<file path="src/rtl/pipe_decode.sv">
// Instruction class decoder feeding a 2-entry output FIFO with saturating delivery statistics.
// Latency: 1 cycle from acceptance to out_valid when empty; no combinational in->out path.
// Backpressure: in_ready drops only when both slots hold entries; independent of out_ready.
module pipe_decode #(
    parameter int SYS_EN = 1,
    parameter int CNT_W  = 16,
    localparam int TYPE_W = 9 + 2*SYS_EN
) (
    input  logic              clk,
    input  logic              rst,
    input  logic              in_valid,
    input  logic [31:0]       in_inst,
    output logic              in_ready,
    input  logic              flush,
    output logic              out_valid,
    input  logic              out_ready,
    output logic [TYPE_W-1:0] out_type,
    output logic              out_illegal,
    output logic [4:0]        out_rd,
    output logic [4:0]        out_rs1,
    output logic [4:0]        out_rs2,
    output logic [2:0]        out_funct3,
    output logic [6:0]        out_funct7,
    output logic [CNT_W-1:0]  cnt_dec,
    output logic [CNT_W-1:0]  cnt_ill
);

    localparam logic [1:0] EMPTY = 2'd0;
    localparam logic [1:0] ONE   = 2'd1;
    localparam logic [1:0] FULL  = 2'd2;

    typedef struct packed {
        logic [TYPE_W-1:0] typ;
        logic              illegal;
        logic [4:0]        rd;
        logic [4:0]        rs1;
        logic [4:0]        rs2;
        logic [2:0]        funct3;
        logic [6:0]        funct7;
    } entry_t;

    function automatic entry_t decode(input logic [31:0] inst);
        entry_t      e;
        logic [10:0] cls;
        cls = '0;
        case (inst[6:0])
            7'b0110011: cls[0]  = 1'b1;
            7'b0000011: cls[1]  = 1'b1;
            7'b0100011: cls[2]  = 1'b1;
            7'b1100011: cls[3]  = 1'b1;
            7'b0010011: cls[4]  = 1'b1;
            7'b1100111: cls[5]  = 1'b1;
            7'b1101111: cls[6]  = 1'b1;
            7'b0110111: cls[7]  = 1'b1;
            7'b0010111: cls[8]  = 1'b1;
            7'b0001111: cls[9]  = 1'b1;
            7'b1110011: cls[10] = 1'b1;
            default:    cls     = '0;
        endcase
        // FENCE/SYSTEM fall through to illegal when not enabled
        if (SYS_EN == 0) cls[10:9] = 2'b00;
        e.typ     = cls[TYPE_W-1:0];
        e.illegal = (cls == 11'd0);
        e.rd      = inst[11:7];
        e.rs1     = inst[19:15];
        e.rs2     = inst[24:20];
        e.funct3  = inst[14:12];
        e.funct7  = inst[31:25];
        return e;
    endfunction

    logic [1:0] state;
    entry_t     head;
    entry_t     tail;
    entry_t     dec;
    logic       accept;
    logic       deliver;

    assign in_ready  = (state != FULL);
    assign out_valid = (state != EMPTY);
    assign accept    = in_valid & in_ready;
    assign deliver   = out_valid & out_ready;
    assign dec       = decode(in_inst);

    assign out_type    = head.typ;
    assign out_illegal = head.illegal;
    assign out_rd      = head.rd;
    assign out_rs1     = head.rs1;
    assign out_rs2     = head.rs2;
    assign out_funct3  = head.funct3;
    assign out_funct7  = head.funct7;

    always_ff @(posedge clk) begin
        if (rst) begin
            state   <= EMPTY;
            head    <= '0;
            tail    <= '0;
            cnt_dec <= '0;
            cnt_ill <= '0;
        end else if (flush) begin
            state <= EMPTY;
        end else begin
            if (deliver && !head.illegal && cnt_dec != '1) cnt_dec <= cnt_dec + 1'b1;
            if (deliver &&  head.illegal && cnt_ill != '1) cnt_ill <= cnt_ill + 1'b1;
            // head register is the output stage, so fields hold while the FIFO is empty
            case (state)
                EMPTY: begin
                    if (accept) begin
                        head  <= dec;
                        state <= ONE;
                    end
                end
                ONE: begin
                    if (accept && deliver) begin
                        head <= dec;
                    end else if (accept) begin
                        tail  <= dec;
                        state <= FULL;
                    end else if (deliver) begin
                        state <= EMPTY;
                    end
                end
                FULL: begin
                    if (deliver) begin
                        head  <= tail;
                        state <= ONE;
                    end
                end
                default: state <= EMPTY;
            endcase
        end
    end

endmodule

</file>
<file path="config.mk">
export PLATFORM = asap7
export DESIGN_NAME = pipe_decode
export DESIGN_NICKNAME = d
export VERILOG_FILES = /design/src/rtl/pipe_decode.sv
export SDC_FILE = /design/constraint.sdc
export NUM_CORES = 1
export LEC_CHECK = 0
export BUFFER_PORTS_ARGS = -buffer_cell BUFx2_ASAP7_75t_R
export CORE_ASPECT_RATIO = 0.9
export CORE_MARGIN = 1.5
export CORE_UTILIZATION = 30
export CORNER = TC
export CTS_CLUSTER_SIZE = 40
export DETAILED_ROUTE_END_ITERATION = 16
export GPL_TIMING_DRIVEN = 1
export PLACE_DENSITY = 0.49
export REMOVE_ABC_BUFFERS = 1
export SLEW_MARGIN = 20
export SYNTH_ARGS = -nofsm -noshare
export SYNTH_HDL_FRONTEND = slang
export SYNTH_SLANG_ARGS = --single-unit
</file>
<file path="constraint.sdc">
# times in ps, capacitances in fF
create_clock -name clk -period 270 [get_ports clk]
set_clock_uncertainty 5 [all_clocks]
set_input_delay 40.5 -clock clk [delete_from_list [all_inputs] [get_ports clk]]
set_output_delay 40.5 -clock clk [all_outputs]
set_load 1 [all_outputs]
</file>
<file path="asap7_excerpts/config.mk">
# Some lines of asap7/config.mk
# A value set with ?= is a default, which the design's own settings replace.
export DONT_USE_CELLS          = *x1p*_ASAP7* *xp*_ASAP7*
export DONT_USE_CELLS          += SDF* ICG*
export IO_PLACER_H             ?= M4
export IO_PLACER_V             ?= M5
export MIN_ROUTING_LAYER       ?= M2
export MIN_CLK_ROUTING_LAYER   ?= M4
export MAX_ROUTING_LAYER       ?= M7
</file>
<file path="asap7_excerpts/tech.lef">
# Some lines of asap7/lef/asap7_tech_1x_201209.lef
LAYER M1
  TYPE ROUTING ;
  DIRECTION VERTICAL ;
  PITCH 0.036 ;
  WIDTH 0.018 ;
END M1
LAYER M2
  TYPE ROUTING ;
  DIRECTION HORIZONTAL ;
  WIDTH 0.018 ;
  PITCH 0.045 0.036 ;
END M2
LAYER M3
  TYPE ROUTING ;
  DIRECTION VERTICAL ;
  PITCH 0.036 ;
  WIDTH 0.018 ;
END M3
LAYER M4
  TYPE ROUTING ;
  DIRECTION HORIZONTAL ;
  PITCH 0.048 ;
  WIDTH 0.024 ;
END M4
LAYER M5
  TYPE ROUTING ;
  DIRECTION VERTICAL ;
  PITCH 0.048 ;
  WIDTH 0.024 ;
END M5
LAYER M6
  TYPE ROUTING ;
  DIRECTION HORIZONTAL ;
  PITCH 0.064 ;
  WIDTH 0.032 ;
END M6
LAYER M7
  TYPE ROUTING ;
  DIRECTION VERTICAL ;
  PITCH 0.064 ;
  WIDTH 0.032 ;
  TYPE ROUTING ;
  DIRECTION VERTICAL ;
END M7
# Some lines of asap7/lef/asap7sc7p5t_28_R_1x_220121a.lef
SITE asap7sc7p5t
  CLASS CORE ;
  SIZE 0.054 BY 0.270 ;
END asap7sc7p5t
</file>
<file path="asap7_excerpts/setRC.tcl">
# Some lines of asap7/setRC.tcl
# kohm/um and fF/um, for estimates until the routed wires are extracted.
set_layer_rc -layer M2 -resistance 4.62311E-02 -capacitance 1.84542E-01
set_layer_rc -layer M3 -resistance 3.63251E-02 -capacitance 1.53955E-01
set_layer_rc -layer M4 -resistance 2.03083E-02 -capacitance 1.89434E-01
set_layer_rc -layer M5 -resistance 1.93005E-02 -capacitance 1.71593E-01
set_layer_rc -layer M6 -resistance 1.18619E-02 -capacitance 1.76146E-01
set_layer_rc -layer M7 -resistance 1.25311E-02 -capacitance 1.47030E-01
set_wire_rc -signal -resistance 3.23151E-02 -capacitance 1.73323E-01
set_wire_rc -clock -resistance 5.13971E-02 -capacitance 1.44549E-01
</file>
<file path="asap7_excerpts/cells.lib">
/* Parts of the Liberty data used for synthesis and timing (excerpt, values as in the source).
   Cells: for some kinds of gate, the type with the most total area after synthesis of run 1. Some
   cells of the worst setup path after layout of run 1 are included. Some of that path's arcs have
   their delay table, with only the index points near the path's slews and loads. Further tables are
   examples, with their first few index points only. All files have the units and conditions of the
   first. Other cells, attributes and tables are omitted. */
/* asap7/lib/NLDM/asap7sc7p5t_AO_RVT_TT_nldm_211120.lib.gz */
library (asap7sc7p5t_AO_RVT_TT_nldm_211120) {
  delay_model : table_lookup;
  capacitive_load_unit (1,ff);
  leakage_power_unit : "1pW";
  time_unit : "1ps";
  voltage_unit : "1V";
  input_threshold_pct_fall : 50;
  input_threshold_pct_rise : 50;
  nom_temperature : 25;
  nom_voltage : 0.7;
  output_threshold_pct_fall : 50;
  output_threshold_pct_rise : 50;
  slew_lower_threshold_pct_fall : 10;
  slew_lower_threshold_pct_rise : 10;
  slew_upper_threshold_pct_fall : 90;
  slew_upper_threshold_pct_rise : 90;
  operating_conditions (PVT_0P7V_25C) {
    process : 1;
    temperature : 25;
    voltage : 0.7;
  }
  cell (AOI211x1_ASAP7_75t_R) {
    area : 0.17496;
    leakage_power () {
      value : 89.8689;
    }
    pin (Y) {
      direction : output;
      function : "(!A1 * !B * !C) + (!A2 * !B * !C)";
    }
    pin (A1) {
      direction : input;
      capacitance : 0.821352;
    }
    pin (A2) {
      direction : input;
      capacitance : 0.905058;
    }
    pin (B) {
      direction : input;
      capacitance : 0.880672;
    }
    pin (C) {
      direction : input;
      capacitance : 0.96419;
    }
  }
}
/* asap7/lib/NLDM/asap7sc7p5t_OA_RVT_TT_nldm_211120.lib.gz */
library (asap7sc7p5t_OA_RVT_TT_nldm_211120) {
  lu_table_template (delay_template_7x7_x1) {
    variable_1 : input_net_transition;
    variable_2 : total_output_net_capacitance;
  }
  cell (OA211x2_ASAP7_75t_R) {
    area : 0.11664;
    leakage_power () {
      value : 158.446;
    }
    pin (Y) {
      direction : output;
      function : "(A1 * B * C) + (A2 * B * C)";
      timing () {
        related_pin : "A2";
        timing_sense : positive_unate;
        timing_type : combinational;
        cell_fall (delay_template_7x7_x1) {
          index_1 ("5, 10, 20");
          index_2 ("1.44, 2.88");
          values ( \
            "31.5578, 35.5282", \
            "32.887, 36.8456", \
            "35.7935, 39.7477" \
          );
        }
      }
    }
    pin (A1) {
      direction : input;
      capacitance : 0.488092;
    }
    pin (A2) {
      direction : input;
      capacitance : 0.516908;
    }
    pin (B) {
      direction : input;
      capacitance : 0.393812;
    }
    pin (C) {
      direction : input;
      capacitance : 0.404454;
    }
  }
}
/* asap7/lib/NLDM/asap7sc7p5t_SEQ_RVT_TT_nldm_220123.lib */
library (asap7sc7p5t_SEQ_RVT_TT_nldm_220123) {
  lu_table_template (delay_template_7x7) {
    variable_1 : input_net_transition;
    variable_2 : total_output_net_capacitance;
  }
  power_lut_template (passive_power_template_7x1) {
    variable_1 : input_transition_time;
  }
  cell (DFFHQNx1_ASAP7_75t_R) {
    area : 0.2916;
    leakage_power () {
      value : 229.737;
    }
    pin (QN) {
      direction : output;
      function : "IQN";
      timing () {
        related_pin : "CLK";
        timing_sense : non_unate;
        timing_type : rising_edge;
        cell_fall (delay_template_7x7) {
          index_1 ("10, 20, 40");
          index_2 ("0.72, 1.44, 2.88");
          values ( \
            "47.1353, 52.3665, 60.6831", \
            "50.4067, 55.6394, 63.9543", \
            "56.0443, 61.2689, 69.5821" \
          );
        }
      }
    }
    pin (CLK) {
      direction : input;
      capacitance : 0.474736;
      internal_power () {
        when : "(!D * !QN)";
        fall_power (passive_power_template_7x1) {
          index_1 ("5, 10");
          values ( \
            "0.573837, 0.570405" \
          );
        }
      }
    }
    pin (D) {
      direction : input;
      capacitance : 0.558822;
    }
    ff (IQN,IQNN) {
      clocked_on : "CLK";
      next_state : "!D";
    }
  }
}
/* asap7/lib/NLDM/asap7sc7p5t_SIMPLE_RVT_TT_nldm_211120.lib.gz */
library (asap7sc7p5t_SIMPLE_RVT_TT_nldm_211120) {
  lu_table_template (delay_template_7x7_x1) {
    variable_1 : input_net_transition;
    variable_2 : total_output_net_capacitance;
  }
  cell (NAND2x1_ASAP7_75t_R) {
    area : 0.08748;
    leakage_power () {
      value : 91.2355;
    }
    pin (Y) {
      direction : output;
      function : "(!A) + (!B)";
    }
    pin (A) {
      direction : input;
      capacitance : 0.990183;
    }
    pin (B) {
      direction : input;
      capacitance : 0.990331;
    }
  }
  cell (OR3x1_ASAP7_75t_R) {
    area : 0.08748;
    pin (Y) {
      direction : output;
      function : "(A) + (B) + (C)";
      timing () {
        related_pin : "C";
        timing_sense : positive_unate;
        timing_type : combinational;
        cell_fall (delay_template_7x7_x1) {
          index_1 ("10, 20, 40");
          index_2 ("0.72, 1.44");
          values ( \
            "29.074, 32.6708", \
            "31.1625, 34.7543", \
            "34.8504, 38.4776" \
          );
        }
      }
    }
    pin (A) {
      direction : input;
      capacitance : 0.591509;
    }
    pin (B) {
      direction : input;
      capacitance : 0.553062;
    }
    pin (C) {
      direction : input;
      capacitance : 0.553348;
    }
  }
  cell (OR4x2_ASAP7_75t_R) {
    area : 0.11664;
    pin (Y) {
      direction : output;
      function : "(A) + (B) + (C) + (D)";
      timing () {
        related_pin : "C";
        timing_sense : positive_unate;
        timing_type : combinational;
        cell_fall (delay_template_7x7_x1) {
          index_1 ("10, 20");
          index_2 ("2.88, 5.76, 11.52, 23.04");
          values ( \
            "50.5605, 57.9563, 69.9492, 90.625", \
            "52.5477, 59.9689, 71.9651, 92.6426" \
          );
        }
      }
    }
    pin (A) {
      direction : input;
      capacitance : 0.594252;
    }
    pin (B) {
      direction : input;
      capacitance : 0.551577;
    }
    pin (C) {
      direction : input;
      capacitance : 0.548324;
    }
    pin (D) {
      direction : input;
      capacitance : 0.565738;
    }
  }
}
</file>
---- Word level (Yosys, flattened, before mapping) ----
Cells that the tools add are included.
word-level totals
  register bits after elaboration ......... 108
  bits of input ports ..................... 37
  output and inout port bits .............. 71
  logic and storage cells ................. 81
operators by class
  add/subtract/negate cells ............... 2
  equality and inequality tests ........... 21
  multiplexer cells ....................... 21
  bitwise operators ....................... 4
  reductions and logical operators ........ 16
operators with widths
  operator                 count
  $mux W37                 3
  $pmux W37 S3             1
  $add A16 B1 Y16 const B  2
  $ne A16 B16 Y1 const B   2
  $eq A7 B7 Y1 const B     4
  $eq A7 B6 Y1 const B     3
  $eq A7 B5 Y1 const B     2
  $logic_not A11 Y1        1
  $mux W1                  11
  $mux W2                  5
  $ne A2 B2 Y1 const B     5
  $reduce_and A4 Y1        2
  $eq A7 B2 Y1 const B     1
  $eq A7 B4 Y1 const B     1
  $pmux W2 S3              1
  $logic_and A1 B1 Y1      5
  $reduce_and A5 Y1        1
  $reduce_and A2 Y1        2
  $ne A3 B3 Y1 const B     1
  $reduce_bool A3 Y1       1
  $and A1 B1 Y1            2
  $eq A2 B1 Y1 const B     1
  $eq A2 B2 Y1 const B     1
  $logic_not A2 Y1         1
  other kinds (4)          5

---- Longest topological paths before layout ----
Gate-level depths: netlist of run 1.
  word-level depth ........................ 6
  gate-level depth with buffers ........... 8
  depth with buffers taken out ............ 6

---- Worst setup path after synthesis of run 1 ----
No wires, ideal clock.
  kind .................................... reg2reg
  start ................................... reg state[1]
  end ..................................... reg head (netlist bit out_rs1[0])
  library setup time ...................... 20.4 ps
  arrival time ............................ 269.2 ps
  required time ........................... 244.6 ps
  path slack .............................. -24.5 ps
  cell stages (with the launch flop) ...... 9
  buffers on the path ..................... 2
  clock period less this slack ............ 294.5 ps
  path through ............................ DFFHQNx1 INVx1 AND2x2 INVx1 BUFx3 BUFx2 NAND2x1 OA211x2 AOI211x1
on the way
  word-level cells in the longest chain between the ends .. 5
  elaborated cells on any way between the ends .. 14
  classes of those cells .................. 6 x eq/ne; 1 x mux; 2 x bitwise; 5 x reduce/logical
RTL lines
  what                                                       RTL line  RTL
  start, declared                                            72        logic [1:0] state;
  start signal, assigned                                     95        state <= EMPTY;
  start signal, assigned                                     101       state <= EMPTY;
  start signal, assigned                                     110       state <= ONE;
  $ne A2 B2 Y1 / $reduce_bool A2 Y1 (equally long branches)  79, 80
  $and A1 B1 Y1 (on tied branches)                           81, 82
  $logic_and A1 B1 Y1                                        114       if (accept && deliver) begin
  $ne A2 B2 Y1 (no source line)                              -
  $reduce_and A5 Y1 (no source line)                         -
  end signal, assigned                                       125       head <= tail;
  end, declared                                              73        entry_t head;
Parallel ways exist; a longest one is shown, timed or not.
A chain may end at the register's enable or synchronous reset.

---- Worst setup path after layout of run 1 ----
  start ................................... reg cnt_dec[1]
  end ..................................... reg cnt_dec[14]
on the way
  word-level cells in the longest chain between the ends .. 3
  elaborated cells on any way between the ends .. 4
  classes of those cells .................. 1 x add/sub; 1 x eq/ne; 2 x reduce/logical
RTL lines
  what                                                                     RTL line  RTL
  start, declared                                                          24        output logic [CNT_W-1:0] cnt_dec,
  start signal, assigned                                                   103       if (deliver && !head.illegal && cnt_dec != '1) cnt_dec <= cnt_dec + 1'b1;
  parallel branches: the longest is 3 deep, another holds $add A16 B1 Y16  -
Several ways; the timed one is not identified.

---- Use of the excerpt's cells after synthesis of run 1 ----
instances and area
  cell                           count  total area (um2)
  DFFHQNx1                       108    31.493
  OA211x2                        80     9.331
  AOI211x1                       37     6.474
  NAND2x1                        71     6.211
  OR3x1                          20     1.750
  OR4x2                          2      0.233
  types not in the excerpt (23)  268    21.622
  all cells                      586    77.114

---- Cell delays on the worst setup path of the routed design of run 1 ----
With extracted wires. A load is pins plus wire; the timer also models wire resistance, so a delay can differ from the table's value at that load.
launch
  kind .................................... reg2reg
  launch clock arrival .................... 67.6 ps
arcs
  cell      timing arc  edges         wire delay to the input (ps)  input slew (ps)  fanout  output load (fF)  arc delay (ps)
  DFFHQNx1  CLK -> QN   rise -> fall  0.0                           32.2             2       1.39              58.6
  OR4x2     B -> Y      fall -> fall  0.1                           24.5             5       3.48              53.4
  OR3x1     C -> Y      fall -> fall  0.5                           25.2             2       1.35              35.2
  OR4x2     C -> Y      fall -> fall  0.1                           16.4             7       6.35              60.1
  OR2x2     A -> Y      fall -> fall  0.6                           36.0             2       1.82              31.8
  OA211x2   A2 -> Y     fall -> fall  0.1                           13.0             1       0.73              31.8
at the end point
  arrival time ............................ 340.1 ps
  required time ........................... 330.8 ps
  path slack .............................. -9.3 ps

==> impl_summary.txt, run 1 <==
----------------------------------------------------
[Power and ir drop]
  Total power ... 0.946 mW
  Static leakage power ... 99.6 nW
  Power density over cell area ... 9600 nW/um^2
  VDD IR-drop max ... 2.56 mV

[Clock tree]
  Worst-Skew Late Latency ... 68 ps
  Clk root buf ... BUFx4_ASAP7_75t_R
  Deepest clock path buffer count ... 2
  Num Clock Sinks ... 108
  Number of H-tree branching levels ... 3
  CTS tree ... done
  Number of buffers added by the clock tree synthesis step ... 9
  Clock-pin slew on the worst setup and hold paths ... 32 ps

[Finish]
  ANT cells ... 0
  Share of layout cells above drive strength 1 ... 0.468
  Footprint of the multi-input gates ... 38.4 um^2
  Area growth from synthesis to layout ... 27.9%
  Area of all placed cells without fillers ... 98.6 um^2
  Register area ... 31.5 um^2
  Number of nets in the final layout ... 806
  Number of fill cells ... 1,245

[Critical path]
  Kind of end point of the critical path ... flop
  Endpoint required time on the critical path ... between 300 and 400 ps
  List of cells traversed by the critical path ... OR4x2 > OR3x1 > OR4x2 > OR2x2 > OA211x2
  Crit start category ... flop
  Worst-path cell with the longest stage delay ... OR4x2_ASAP7_75t_R
  Slowest stage delay, CP ... 60 ps
  Largest fanout on the critical path ... 7
  Crit Path Class ... reg -> reg
  Crit path DAT ... 340 ps
  Most repeated library cell on the critical path ... OR4x2_ASAP7_75t_R

[Yosys]
  Syn. warnings ... 1
  Cell area after synthesis ... 77.1 um^2
  Post-synthesis share of cell area spent on xor and xnor gates ... 0.00832
  Top cell types by occurrence after synthesis ... DFFHQNx1_ASAP7_75t_R, INVx1_ASAP7_75t_R, OA211x2_ASAP7_75t_R
  Average cell area after synthesis ... 0.132 um^2
  Top cells by area in the synthesized netlist ... DFFHQNx1_ASAP7_75t_R, OA211x2_ASAP7_75t_R, AOI211x1_ASAP7_75t_R
  Most numerous cell in the Yosys netlist ... DFFHQNx1_ASAP7_75t_R
  Cell taking the most area after synthesis ... DFFHQNx1_ASAP7_75t_R
  Count of unique library cells instantiated by Yosys ... 29
  Top flip-flop cell by instance count after synthesis ... DFFHQNx1_ASAP7_75t_R
  Register bit count reported by yosys ... 108
  Combinational family with the most area after synthesis ... compound AO/OA/AOI/OAI gates
  Compound-Gate Fraction of Synth Area ... 0.276
  Proportion of synthesized flip-flops having asynchronous set or reset ... 0
  Sequential cell area fraction in the yosys report ... 0.408
  Area fraction in and, or, nand and nor cells after synthesis ... 0.210
  Top cell type's share of synthesized area ... 0.408
  Gate Count Post-Synth ... 586
  Arithmetic-cell share of the synthesized area counting full adders, half adders and majority gates ... 0

[Detailed routing]
  Via total after detailed routing ... 5,920
  Top sig layer ... M5
  Amount of wire on M3 after detailed routing ... 871 um
  Routed length on M4 ... ~130 um
  Routed wire length per instance ... 2.14 um
  Number of optimization iterations in the first detailed-route pass ... 3
  DRC ... 0
  Overall routed net length ... 1890 um
  Final antenna-violating net count ... 0
  M2 Wirelength ... 823 um
  DRC violation total after the first TritonRoute iteration ... between 100 and 150
  Avg Vias per Cell ... ~6.7

[Outcome]
  Status ... finished with violations
  Violations in the final reports ... setup timing

[STA]
  Setup violation total in the final timing report ... 45
  Setup repair after global routing missed its margin ... yes
  Number of endpoints with negative hold slack in the final report ... 0
  Worst Slack Setup Final ... -9.29 ps
  Number of pins with negative max-slew slack in the final report ... 0
  Worst Max-Slew Pin Slew ... 97.5 ps
  Min cycle time layout ... roughly 280 ps
  Achievable Freq ... 3580 MHz
  Relative slew slack ... 0.695
  Post-route clock period utilization ... 1.03

[Place]
  Final weighted congestion in routability-driven placement ... 0.541
  Number of I/O port buffers ... 107
  Final HPWL from detailed placement ... 1250 um
  Post-placement cell area ... 90.7 um^2

[Floorplanning]
  Count of pins on the block boundary ... ~110
  Die Outline Area ... 362 um^2
  DIE HEIGHT ... 18.2 um
  Initial core utilization ... 0.308
  Area inside the core boundary ... 250 um^2
  FP Rows ... 55
  Die Width ... 19.9 um

[Global routing]
  First-pass GRT wire length ... 2940 um
  Congestion Overflow GR ... 0
  Global router's overall resource usage ... 0.0635
  Pin count of the biggest net entering global routing ... 50
  Vias in the first global route ... around 5.8k

[Min path]
  Class of the tightest hold or removal check ... in -> reg

[Run]
  Number of max-cap violations ... 0

----------------------------------------------------
-- layout by cell type (no fill, tap or decap), types with 2 or more instances in the layout --
master,netlist,layout
INVx2_ASAP7_75t_R,0,2
BUFx2_ASAP7_75t_R,39,132
NOR2x1_ASAP7_75t_R,12,10
NOR3x1_ASAP7_75t_R,5,5
OA211x2_ASAP7_75t_R,80,80
OR3x1_ASAP7_75t_R,20,18
OR4x2_ASAP7_75t_R,2,3
OR3x2_ASAP7_75t_R,0,2
INVx1_ASAP7_75t_R,89,86
AO21x1_ASAP7_75t_R,12,11
NOR2x2_ASAP7_75t_R,0,2
BUFx4_ASAP7_75t_R,0,10
BUFx4f_ASAP7_75t_R,0,3
AND2x2_ASAP7_75t_R,7,6
OA21x2_ASAP7_75t_R,12,12
AOI211x1_ASAP7_75t_R,37,37
AOI21x1_ASAP7_75t_R,5,5
BUFx12f_ASAP7_75t_R,0,5
BUFx24_ASAP7_75t_R,0,2
OR5x1_ASAP7_75t_R,4,4
DFFHQNx1_ASAP7_75t_R,108,108
XNOR2x2_ASAP7_75t_R,4,4
OR4x1_ASAP7_75t_R,21,20
BUFx6f_ASAP7_75t_R,2,13
BUFx3_ASAP7_75t_R,5,64
AND5x1_ASAP7_75t_R,2,2
OAI21x1_ASAP7_75t_R,16,16
AND4x1_ASAP7_75t_R,5,5
INVx5_ASAP7_75t_R,0,2
OR2x2_ASAP7_75t_R,9,9
NAND2x1_ASAP7_75t_R,71,70
OA31x2_ASAP7_75t_R,2,2
BUFx10_ASAP7_75t_R,0,3
AND3x1_ASAP7_75t_R,13,13
-- layer usage --
metal,vias to the layer above,global-route usage
M5,0,0.0187
M1,2394,-
M6,0,0
M7,-,0
M4,71,0.0190
M2,3205,0.150
M3,250,0.122
-- final cells by class --
| class | instances | share of cell area |
|---|---|---|
| multi-input cells | 343 | 0.390 |
| flip-flops and latches | 108 | 0.319 |
| repair buffers | 218 | 0.194 |
| inverters | 89 | 0.0402 |
| well taps | 110 | 0.0325 |
| clock buffers | 14 | 0.0222 |
| clock inverters | 2 | 0.00207 |
-- what timing repair did --
action | in CTS | in global routing
endpoints found under the setup margin | 21 | 83
endpoints found under the hold margin | 25 | 0
cloned | 4 | 2
pin swaps | 12 | 13
gates resized for setup | 32 | 8
setup buffers | 10 | 9
hold buffers | 25 | 0
-- stage by stage --
| step | setup TNS, ps | cells | worst slack, ps | utilization | hold slack, ps |
|---|---|---|---|---|---|
| 2_1_floorplan | -10681 | 540 | -183 | - | 30.2 |
| 3_3_place_gp | -104 | 818 | -12.0 | 0.362 | 52.5 |
| 3_5_place_dp | -159 | 818 | -14.2 | 0.362 | 52.2 |
| 4_1_cts | -45.1 | 873 | -8.94 | 0.389 | 5.95 |
| 5_1_grt | -582 | 884 | -13.7 | 0.394 | 5.58 |
| 6_report | -142 | 884 | -9.29 | 0.394 | 9.24 |
-- worst max-delay path: cells and delay by family (launching register included) --
kind,cells,cell delay (ps)
AND/OR/NAND/NOR,4,181
flip-flops,1,59
AO/OA/AOI/OAI,1,32
-- kinds of logic (layout without fill, tap and decap cells) --
group,after synthesis,count (layout)
AO/OA/AOI/OAI,166,166
XOR/XNOR,4,4
buffers and inverters,135,323
flip-flops,108,108
AND/OR/NAND/NOR,173,173
-- flip-flops by register name, indices dropped and copies added, names as in the netlist --
| register | flops |
|---|---|
| out_rs2 | 5 |
| out_funct3 | 3 |
| out_illegal | 1 |
| cnt_dec | 16 |
| out_type | 11 |
| out_funct7 | 7 |
| tail | 37 |
| out_rs1 | 5 |
| state | 2 |
| cnt_ill | 16 |
| out_rd | 5 |
-- final timing paths --
kind                                 start           to  slack (ps)  cells past startpoint
worst max-delay path            cnt_dec[1]  cnt_dec[14]          -9                      5
worst min-delay path                   rst  cnt_dec[12]           9                      3
worst max register to register  cnt_dec[1]  cnt_dec[14]          -9                      5
worst min register to register  out_rs2[1]   out_rs2[1]          52                      1
-- report_power, final --
part | switching (mW) | internal, mW | total (mW)
registers | 0.00897 | 0.488 | 0.497
clock network | 0.168 | 0.165 | 0.332
logic | 0.0592 | 0.0578 | 0.117
total | 0.236 | 0.710 | 0.946
No activity file was read; power rests on OpenSTA's default activity.
==> inputs of run 2 (changes only) <==
CTS_BUF_LIST = BUFx4_ASAP7_75t_R   (was default)
==> run 2 against run 1 <==
Compared with the run above: highest routed layer unchanged; sequential share of layout area increased by 0.43 points; the run still ends with setup timing unresolved; sequential cell count is the same; power decreased by 9.2%; non-clock buffer count decreased by 2; critical path depth stayed put; utilization decreased by 0.52 points; combinational power is essentially flat; wire length is 0.69% lower; first-iteration DRC count fell by 19%; worst setup slack worse by 1.1 ps.
==> impl_summary.txt, run 2 (synthesis results as in run 1) <==
----------------------------------------------------
[Min path]
  Min-delay src ... rst
  Class of the tightest hold or removal check ... in -> reg

[STA]
  Achievable Freq ... 3570 MHz (-0.41%)
  Number of endpoints with negative hold slack in the final report ... 0 (unchanged)
  Worst Max-Slew Pin Slew ... 98.5 ps (+0.924 ps)
  Min cycle time layout ... 280 ps (+1.15 ps)
  Post-route clock period utilization ... 1.04 (+0.00425)
  Relative slew slack ... 0.692 (-0.00289)
  Worst Slack Setup Final ... -10.4 ps (-1.15 ps)
  Setup violation total in the final timing report ... 43 (-4.4%)
  Number of pins with negative max-slew slack in the final report ... 0 (unchanged)
  Hold slack ... 8.91 ps (-0.331 ps)
  Setup repair after global routing missed its margin ... yes

[Finish]
  Area growth from synthesis to layout ... 26.2%
  Number of flip-flops under the largest register name ... 37 (unchanged)
  Register containing the most flip-flops in the final layout ... tail
  Highest-count cells in the layout ignoring fill and taps ... BUFx2_ASAP7_75t_R, DFFHQNx1_ASAP7_75t_R, INVx1_ASAP7_75t_R
  Leading cell type in the layout, fill and taps excluded ... BUFx2_ASAP7_75t_R
  ANT cells ... 0 (unchanged)
  Number of nets in the final layout ... 804 (-0.25%)
  Share of layout cells above drive strength 1 ... 0.466 (-0.00138)
  Largest registers in the final layout ... tail: 37 flops, cnt_dec: 16 flops, cnt_ill: 16 flops
  Final core area utilization ... 0.389 (-0.00519)

[Clock tree]
  Clk root buf ... BUFx4_ASAP7_75t_R
  Number of H-tree branching levels ... 3 (unchanged)
  Number of buffers added by the clock tree synthesis step ... 9 (unchanged)
  Clock-pin slew on the worst setup and hold paths ... 33 ps (about the same)
  Deepest clock path buffer count ... 2 (unchanged)
  Num Clock Sinks ... 108 (unchanged)
  Worst-Skew Late Latency ... 69 ps (about the same)
  CTS tree ... done

[Detailed routing]
  Overall routed net length ... 1880 um (-0.69%)
  Amount of wire on M3 after detailed routing ... 857 um (-1.6%)
  Avg Vias per Cell ... 6.72 (+0.28%)
  Routed length on M4 ... 126 um (+0.80%)
  Routed wire length per instance ... 2.13 um (-0.46%)
  DRC ... 0 (unchanged)
  DRC violation total after the first TritonRoute iteration ... 101 (-19%)
  Via total after detailed routing ... 5,923 (+0.051%)
  Final antenna-violating net count ... 0 (unchanged)
  M2 Wirelength ... 818 um (-0.61%)
  Number of optimization iterations in the first detailed-route pass ... 4 (+1)

[Floorplanning]
  DIE HEIGHT ... 18.2 um (unchanged)
  Die Width ... 19.9 um (unchanged)
  Die Outline Area ... 362 um^2 (unchanged)
  Initial core utilization ... 0.308 (unchanged)
  FP Rows ... 55 (unchanged)
  Area inside the core boundary ... 250 um^2 (unchanged)
  Count of pins on the block boundary ... 108 (unchanged)

[Critical path]
  Kind of end point of the critical path ... flop
  Crit Path Class ... reg -> reg
  Crit start category ... flop
  R2r startpoint ... cnt_dec[1]
  Source of the critical timing path ... cnt_dec[1]
  Crit path DAT ... 341 ps (about the same)
  Endpoint required time on the critical path ... 331 ps (about the same)
  Largest fanout on the critical path ... 7 (unchanged)

[Place]
  Final HPWL from detailed placement ... 1250 um (unchanged)
  Final weighted congestion in routability-driven placement ... 0.541 (unchanged)
  Number of I/O port buffers ... 107 (unchanged)

[Global routing]
  Global router's overall resource usage ... 0.0634 (-0.000134)
  Pin count of the biggest net entering global routing ... 50 (unchanged)
  Congestion Overflow GR ... 0 (unchanged)
  Vias in the first global route ... 5,817 (-0.31%)
  First-pass GRT wire length ... 2920 um (-0.41%)

[Run]
  Number of max-cap violations ... 0 (unchanged)

[Outcome]
  Violations in the final reports ... setup timing
  Status ... finished with violations

[Power and ir drop]
  VDD IR-drop max ... 2.00 mV (-22%)
  Static leakage power ... 96.8 nW (-2.9%)
  Power density over cell area ... 8830 nW/um^2 (-7.9%)

----------------------------------------------------
run 2: worst paths after layout:
check,slack [ps],cells after the start,to
worst min register to register,52,1,tail[26]
worst max register to register,-10,5,cnt_dec[14]
worst max-delay path,-10,5,cnt_dec[14]
worst min-delay path,9,3,cnt_dec[12]
run 2: timing repair:
item	in CTS	in global routing
setup buffers	10	7
endpoints found under the hold margin	25	0
pin swaps	13	15
hold buffers	25	0
gates cloned	4	2
setup endpoints to repair	21	57
resized for setup	29	9
run 2: report_power, final:
group	switching (mW)	leakage (nW)	internal (mW)
Combinational	0.0592	71.1	0.0577
Clock	0.168	1.76	0.0776
Sequential	0.00899	23.9	0.488
run 2: metrics by stage:
step                TNS (ps)  instance area, um^2  instances  setup slack (ps)  power [mW]
floorplan             -10681                 73.5        540              -183       0.571
global placement        -104                 90.7        818             -12.0       0.622
detailed placement      -159                 90.7        818             -14.2       0.622
CTS                    -70.1                 96.3        873             -8.88       0.865
global route            -511                 97.3        882             -15.7       0.887
finish                  -189                 97.3        882             -10.4       0.860
run 2: worst max-delay path: stages, from the launching register on:
cell and delay, ps:
DFFHQNx1_ASAP7_75t_R 59, OR4x2_ASAP7_75t_R 54, OR3x1_ASAP7_75t_R 35, OR4x2_ASAP7_75t_R 60
OR2x2_ASAP7_75t_R 32, OA211x2_ASAP7_75t_R 32
run 2: cell type report:
type | count | area, um^2
Multi-Input combinational cell | 343 | 38.4
Timing Repair Buffer | 216 | 18.7
Inverter | 89 | 3.97
Clock inverter | 6 | 0.496
Clock buffer | 10 | 1.02
Fill cell | 1251 | 153
Tap cell | 110 | 3.21
Sequential cell | 108 | 31.5
run 2: routing by layer:
metal,GRT usage,share of wire
M2,0.149,0.44
M3,0.121,0.46
M4,0.0171,0.067
M5,0.0221,0.040
M6,0,0
M7,0,0
==> inputs of run 3 (changes only) <==
CORE_MARGIN = default   (was 1.5)
RECOVER_POWER = 50   (was default)
==> run 3 against run 2 <==
Compared with the run above: the flow still finishes with violations (setup timing); power is 0.73% lower; highest routed layer unchanged; sequential power is essentially flat; count of clock-buffer cells in the layout increased by 1.
==> impl_summary.txt, run 3 (synthesis results as in run 1) <==
----------------------------------------------------
[Clock tree]
  Worst-Skew Late Latency ... 68 ps (about the same)
  Deepest clock path buffer count ... 2 (unchanged)
  Number of buffers added by the clock tree synthesis step ... 9 (unchanged)
  Num Clock Sinks ... 108 (unchanged)
  Clock-pin slew on the worst setup and hold paths ... 32 ps (about the same)
  Clk root buf ... BUFx4_ASAP7_75t_R
  CTS tree ... done
  Number of H-tree branching levels ... 3 (unchanged)

[STA]
  Worst Max-Slew Pin Slew ... 87.6 ps (-10.9 ps)
  Hold slack ... 4.92 ps (-3.99 ps)
  Number of endpoints with negative hold slack in the final report ... 0 (unchanged)
  Setup repair after global routing missed its margin ... yes
  Relative slew slack ... 0.726 (+0.0340)
  Achievable Freq ... 3650 MHz (+2.3%)
  Number of pins with negative max-slew slack in the final report ... 0 (unchanged)
  Post-route clock period utilization ... 1.02 (-0.0231)
  Setup violation total in the final timing report ... 32 (-26%)
  Worst Slack Setup Final ... -4.20 ps (+6.23 ps)
  Post-Route Setup TNS ... -41.8 ps (+148 ps)
  Min cycle time layout ... 274 ps (-6.23 ps)

[Critical path]
  Internal reg-to-reg setup slack ... -4 ps (+6 ps)
  Crit Path Class ... reg -> reg
  Largest fanout on the critical path ... 6 (-1)
  Crit start category ... flop
  Crit path DAT ... 335 ps (-7 ps)
  Endpoint required time on the critical path ... 330 ps (about the same)
  Kind of end point of the critical path ... flop
  Length in cells of the worst reg-to-reg path ... 6 (+1)
  R2r startpoint ... cnt_ill[3]
  Endpoint of the lowest-slack register-to-register path ... cnt_ill[4]

[Finish]
  Register containing the most flip-flops in the final layout ... tail
  Leading cell type in the layout, fill and taps excluded ... BUFx2_ASAP7_75t_R
  Largest registers in the final layout ... tail: 37 flops, cnt_dec: 16 flops, cnt_ill: 16 flops
  Final core area utilization ... 0.381 (-0.00775)
  Number of fill cells ... 1,260 (+0.72%)
  Area growth from synthesis to layout ... 25.9%
  Area of all placed cells without fillers ... 97.1 um^2 (-0.21%)
  ANT cells ... 0 (unchanged)
  Share of layout cells above drive strength 1 ... 0.460 (-0.00619)
  Number of flip-flops under the largest register name ... 37 (unchanged)
  Highest-count cells in the layout ignoring fill and taps ... BUFx2_ASAP7_75t_R, DFFHQNx1_ASAP7_75t_R, INVx1_ASAP7_75t_R
  Number of nets in the final layout ... 798 (-0.75%)

[Place]
  Number of I/O port buffers ... 107 (unchanged)
  Final weighted congestion in routability-driven placement ... 0.547 (+1.1%)
  Final HPWL from detailed placement ... 1230 um (-2.3%)
  Post-placement cell area ... 90.9 um^2 (+0.23%)

[Detailed routing]
  Overall routed net length ... 1810 um (-3.6%)
  Avg Vias per Cell ... 6.77 (+0.74%)
  Via total after detailed routing ... 5,933 (+0.17%)
  Final antenna-violating net count ... 0 (unchanged)
  Routed wire length per instance ... 2.06 um (-3.0%)
  DRC ... 0 (unchanged)
  Number of optimization iterations in the first detailed-route pass ... 3 (-1)
  DRC violation total after the first TritonRoute iteration ... 90 (-11%)

[Floorplanning]
  Count of pins on the block boundary ... 108 (unchanged)
  DIE HEIGHT ... 17.2 um (-5.5%)
  FP Rows ... 56 (+1.8%)
  Area inside the core boundary ... 255 um^2 (+1.8%)
  Initial core utilization ... 0.303 (-0.00550)
  Die Width ... 18.9 um (-5.0%)
  Die Outline Area ... 325 um^2 (-10%)

[Outcome]
  Violations in the final reports ... setup timing
  Status ... finished with violations

[Min path]
  Hold endpoint ... cnt_ill[3]
  Min-delay src ... rst
  Class of the tightest hold or removal check ... in -> reg
  Number of stages on the worst hold path ... 3 (unchanged)

[Global routing]
  Vias in the first global route ... 5,766 (-0.88%)
  First-pass GRT wire length ... 2880 um (-1.7%)
  Global router's overall resource usage ... 0.0678 (+0.00443)
  Pin count of the biggest net entering global routing ... 52 (+4.0%)
  Congestion Overflow GR ... 0 (unchanged)

[Power and ir drop]
  Switching power as a share of total power ... 0.267 (-0.00801)
  Power spent charging and discharging nets ... 0.228 mW (-3.6%)
  Power density over cell area ... 8790 nW/um^2 (-0.53%)
  Static leakage power ... 97.0 nW (+0.23%)
  Internal power contribution ... 0.625 mW (+0.36%)
  Comb pwr share ... 0.135 (about the same)
  VDD IR-drop max ... 1.96 mV (-1.8%)
  Share of power burned in the clock network ... 0.282 (-0.004)
  Sequential share of power ... 0.583 (+0.005)

[Run]
  Number of max-cap violations ... 0 (unchanged)

----------------------------------------------------
run 3: routing by layer:
layer | part of all wire | wire length [um] | GRT usage | up-vias
M1 | - | - | - | 2377
M2 | 0.44 | 791 | 0.159 | 3227
M3 | 0.47 | 860 | 0.132 | 250
M4 | 0.051 | 92 | 0.0147 | 79
M5 | 0.038 | 68 | 0.0254 | 0
M6 | 0 | 0 | 0 | 0
M7 | 0 | 0 | 0 | -
run 3: how the worst max path moves through the flow:
stage	start	to	slack, ps	depth (start not counted)
2_1_floorplan	state[1]	out_type[5]	-183	6
3_3_place_gp	cnt_ill[3]	cnt_ill[14]	-6	5
3_5_place_dp	cnt_ill[3]	cnt_ill[1]	-8	6
4_1_cts	cnt_ill[2]	cnt_ill[4]	-4	6
5_1_grt	state[1]	out_rd[3]	-14	8
6_report	cnt_ill[3]	cnt_ill[4]	-4	6
run 3: final cells by class:
class / count / area (um^2) / area share
timing repair buffer: 210 / 18.5 / 0.191
clock inverter: 4 / 0.321 / 0.00330
multi-input combinational: 343 / 38.4 / 0.396
clock buffer: 11 / 1.12 / 0.0116
tap: 112 / 3.27 / 0.0336
sequential: 108 / 31.5 / 0.324
inverter: 89 / 3.97 / 0.0408
run 3: worst max-delay path, cell delays in order, from the launching register on:
cell                  delay [ps]
DFFHQNx1_ASAP7_75t_R          59
OR4x1_ASAP7_75t_R             47
OR3x2_ASAP7_75t_R             48
BUFx6f_ASAP7_75t_R            23
OA31x2_ASAP7_75t_R            31
AO21x1_ASAP7_75t_R            24
OA211x2_ASAP7_75t_R           34
run 3: timing repair:
item | in CTS | in global routing
resized for setup | 26 | 8
hold buffers | 25 | 0
setup buffers | 7 | 5
pin swaps | 12 | 9
cloned | 4 | 0
setup endpoints to repair | 13 | 82
endpoints found under the hold margin | 25 | 0
run 3: through the flow:
step | power (mW) | setup WS [ps] | instances
3_3_place_gp | 0.621 | -5.59 | 821
5_1_grt | 0.882 | -13.5 | 877
6_report | 0.853 | -4.20 | 877
3_5_place_dp | 0.622 | -7.51 | 821
2_1_floorplan | 0.571 | -183 | 540
4_1_cts | 0.861 | -4.05 | 872
run 3: power groups by stage:
stage	Sequential (mW)	Combinational, mW	Clock [mW]
2_1_floorplan	0.517	0.0537	0
3_3_place_gp	0.518	0.103	0
3_5_place_dp	0.518	0.104	0
4_1_cts	0.497	0.116	0.248
5_1_grt	0.498	0.122	0.261
6_report	0.497	0.115	0.241
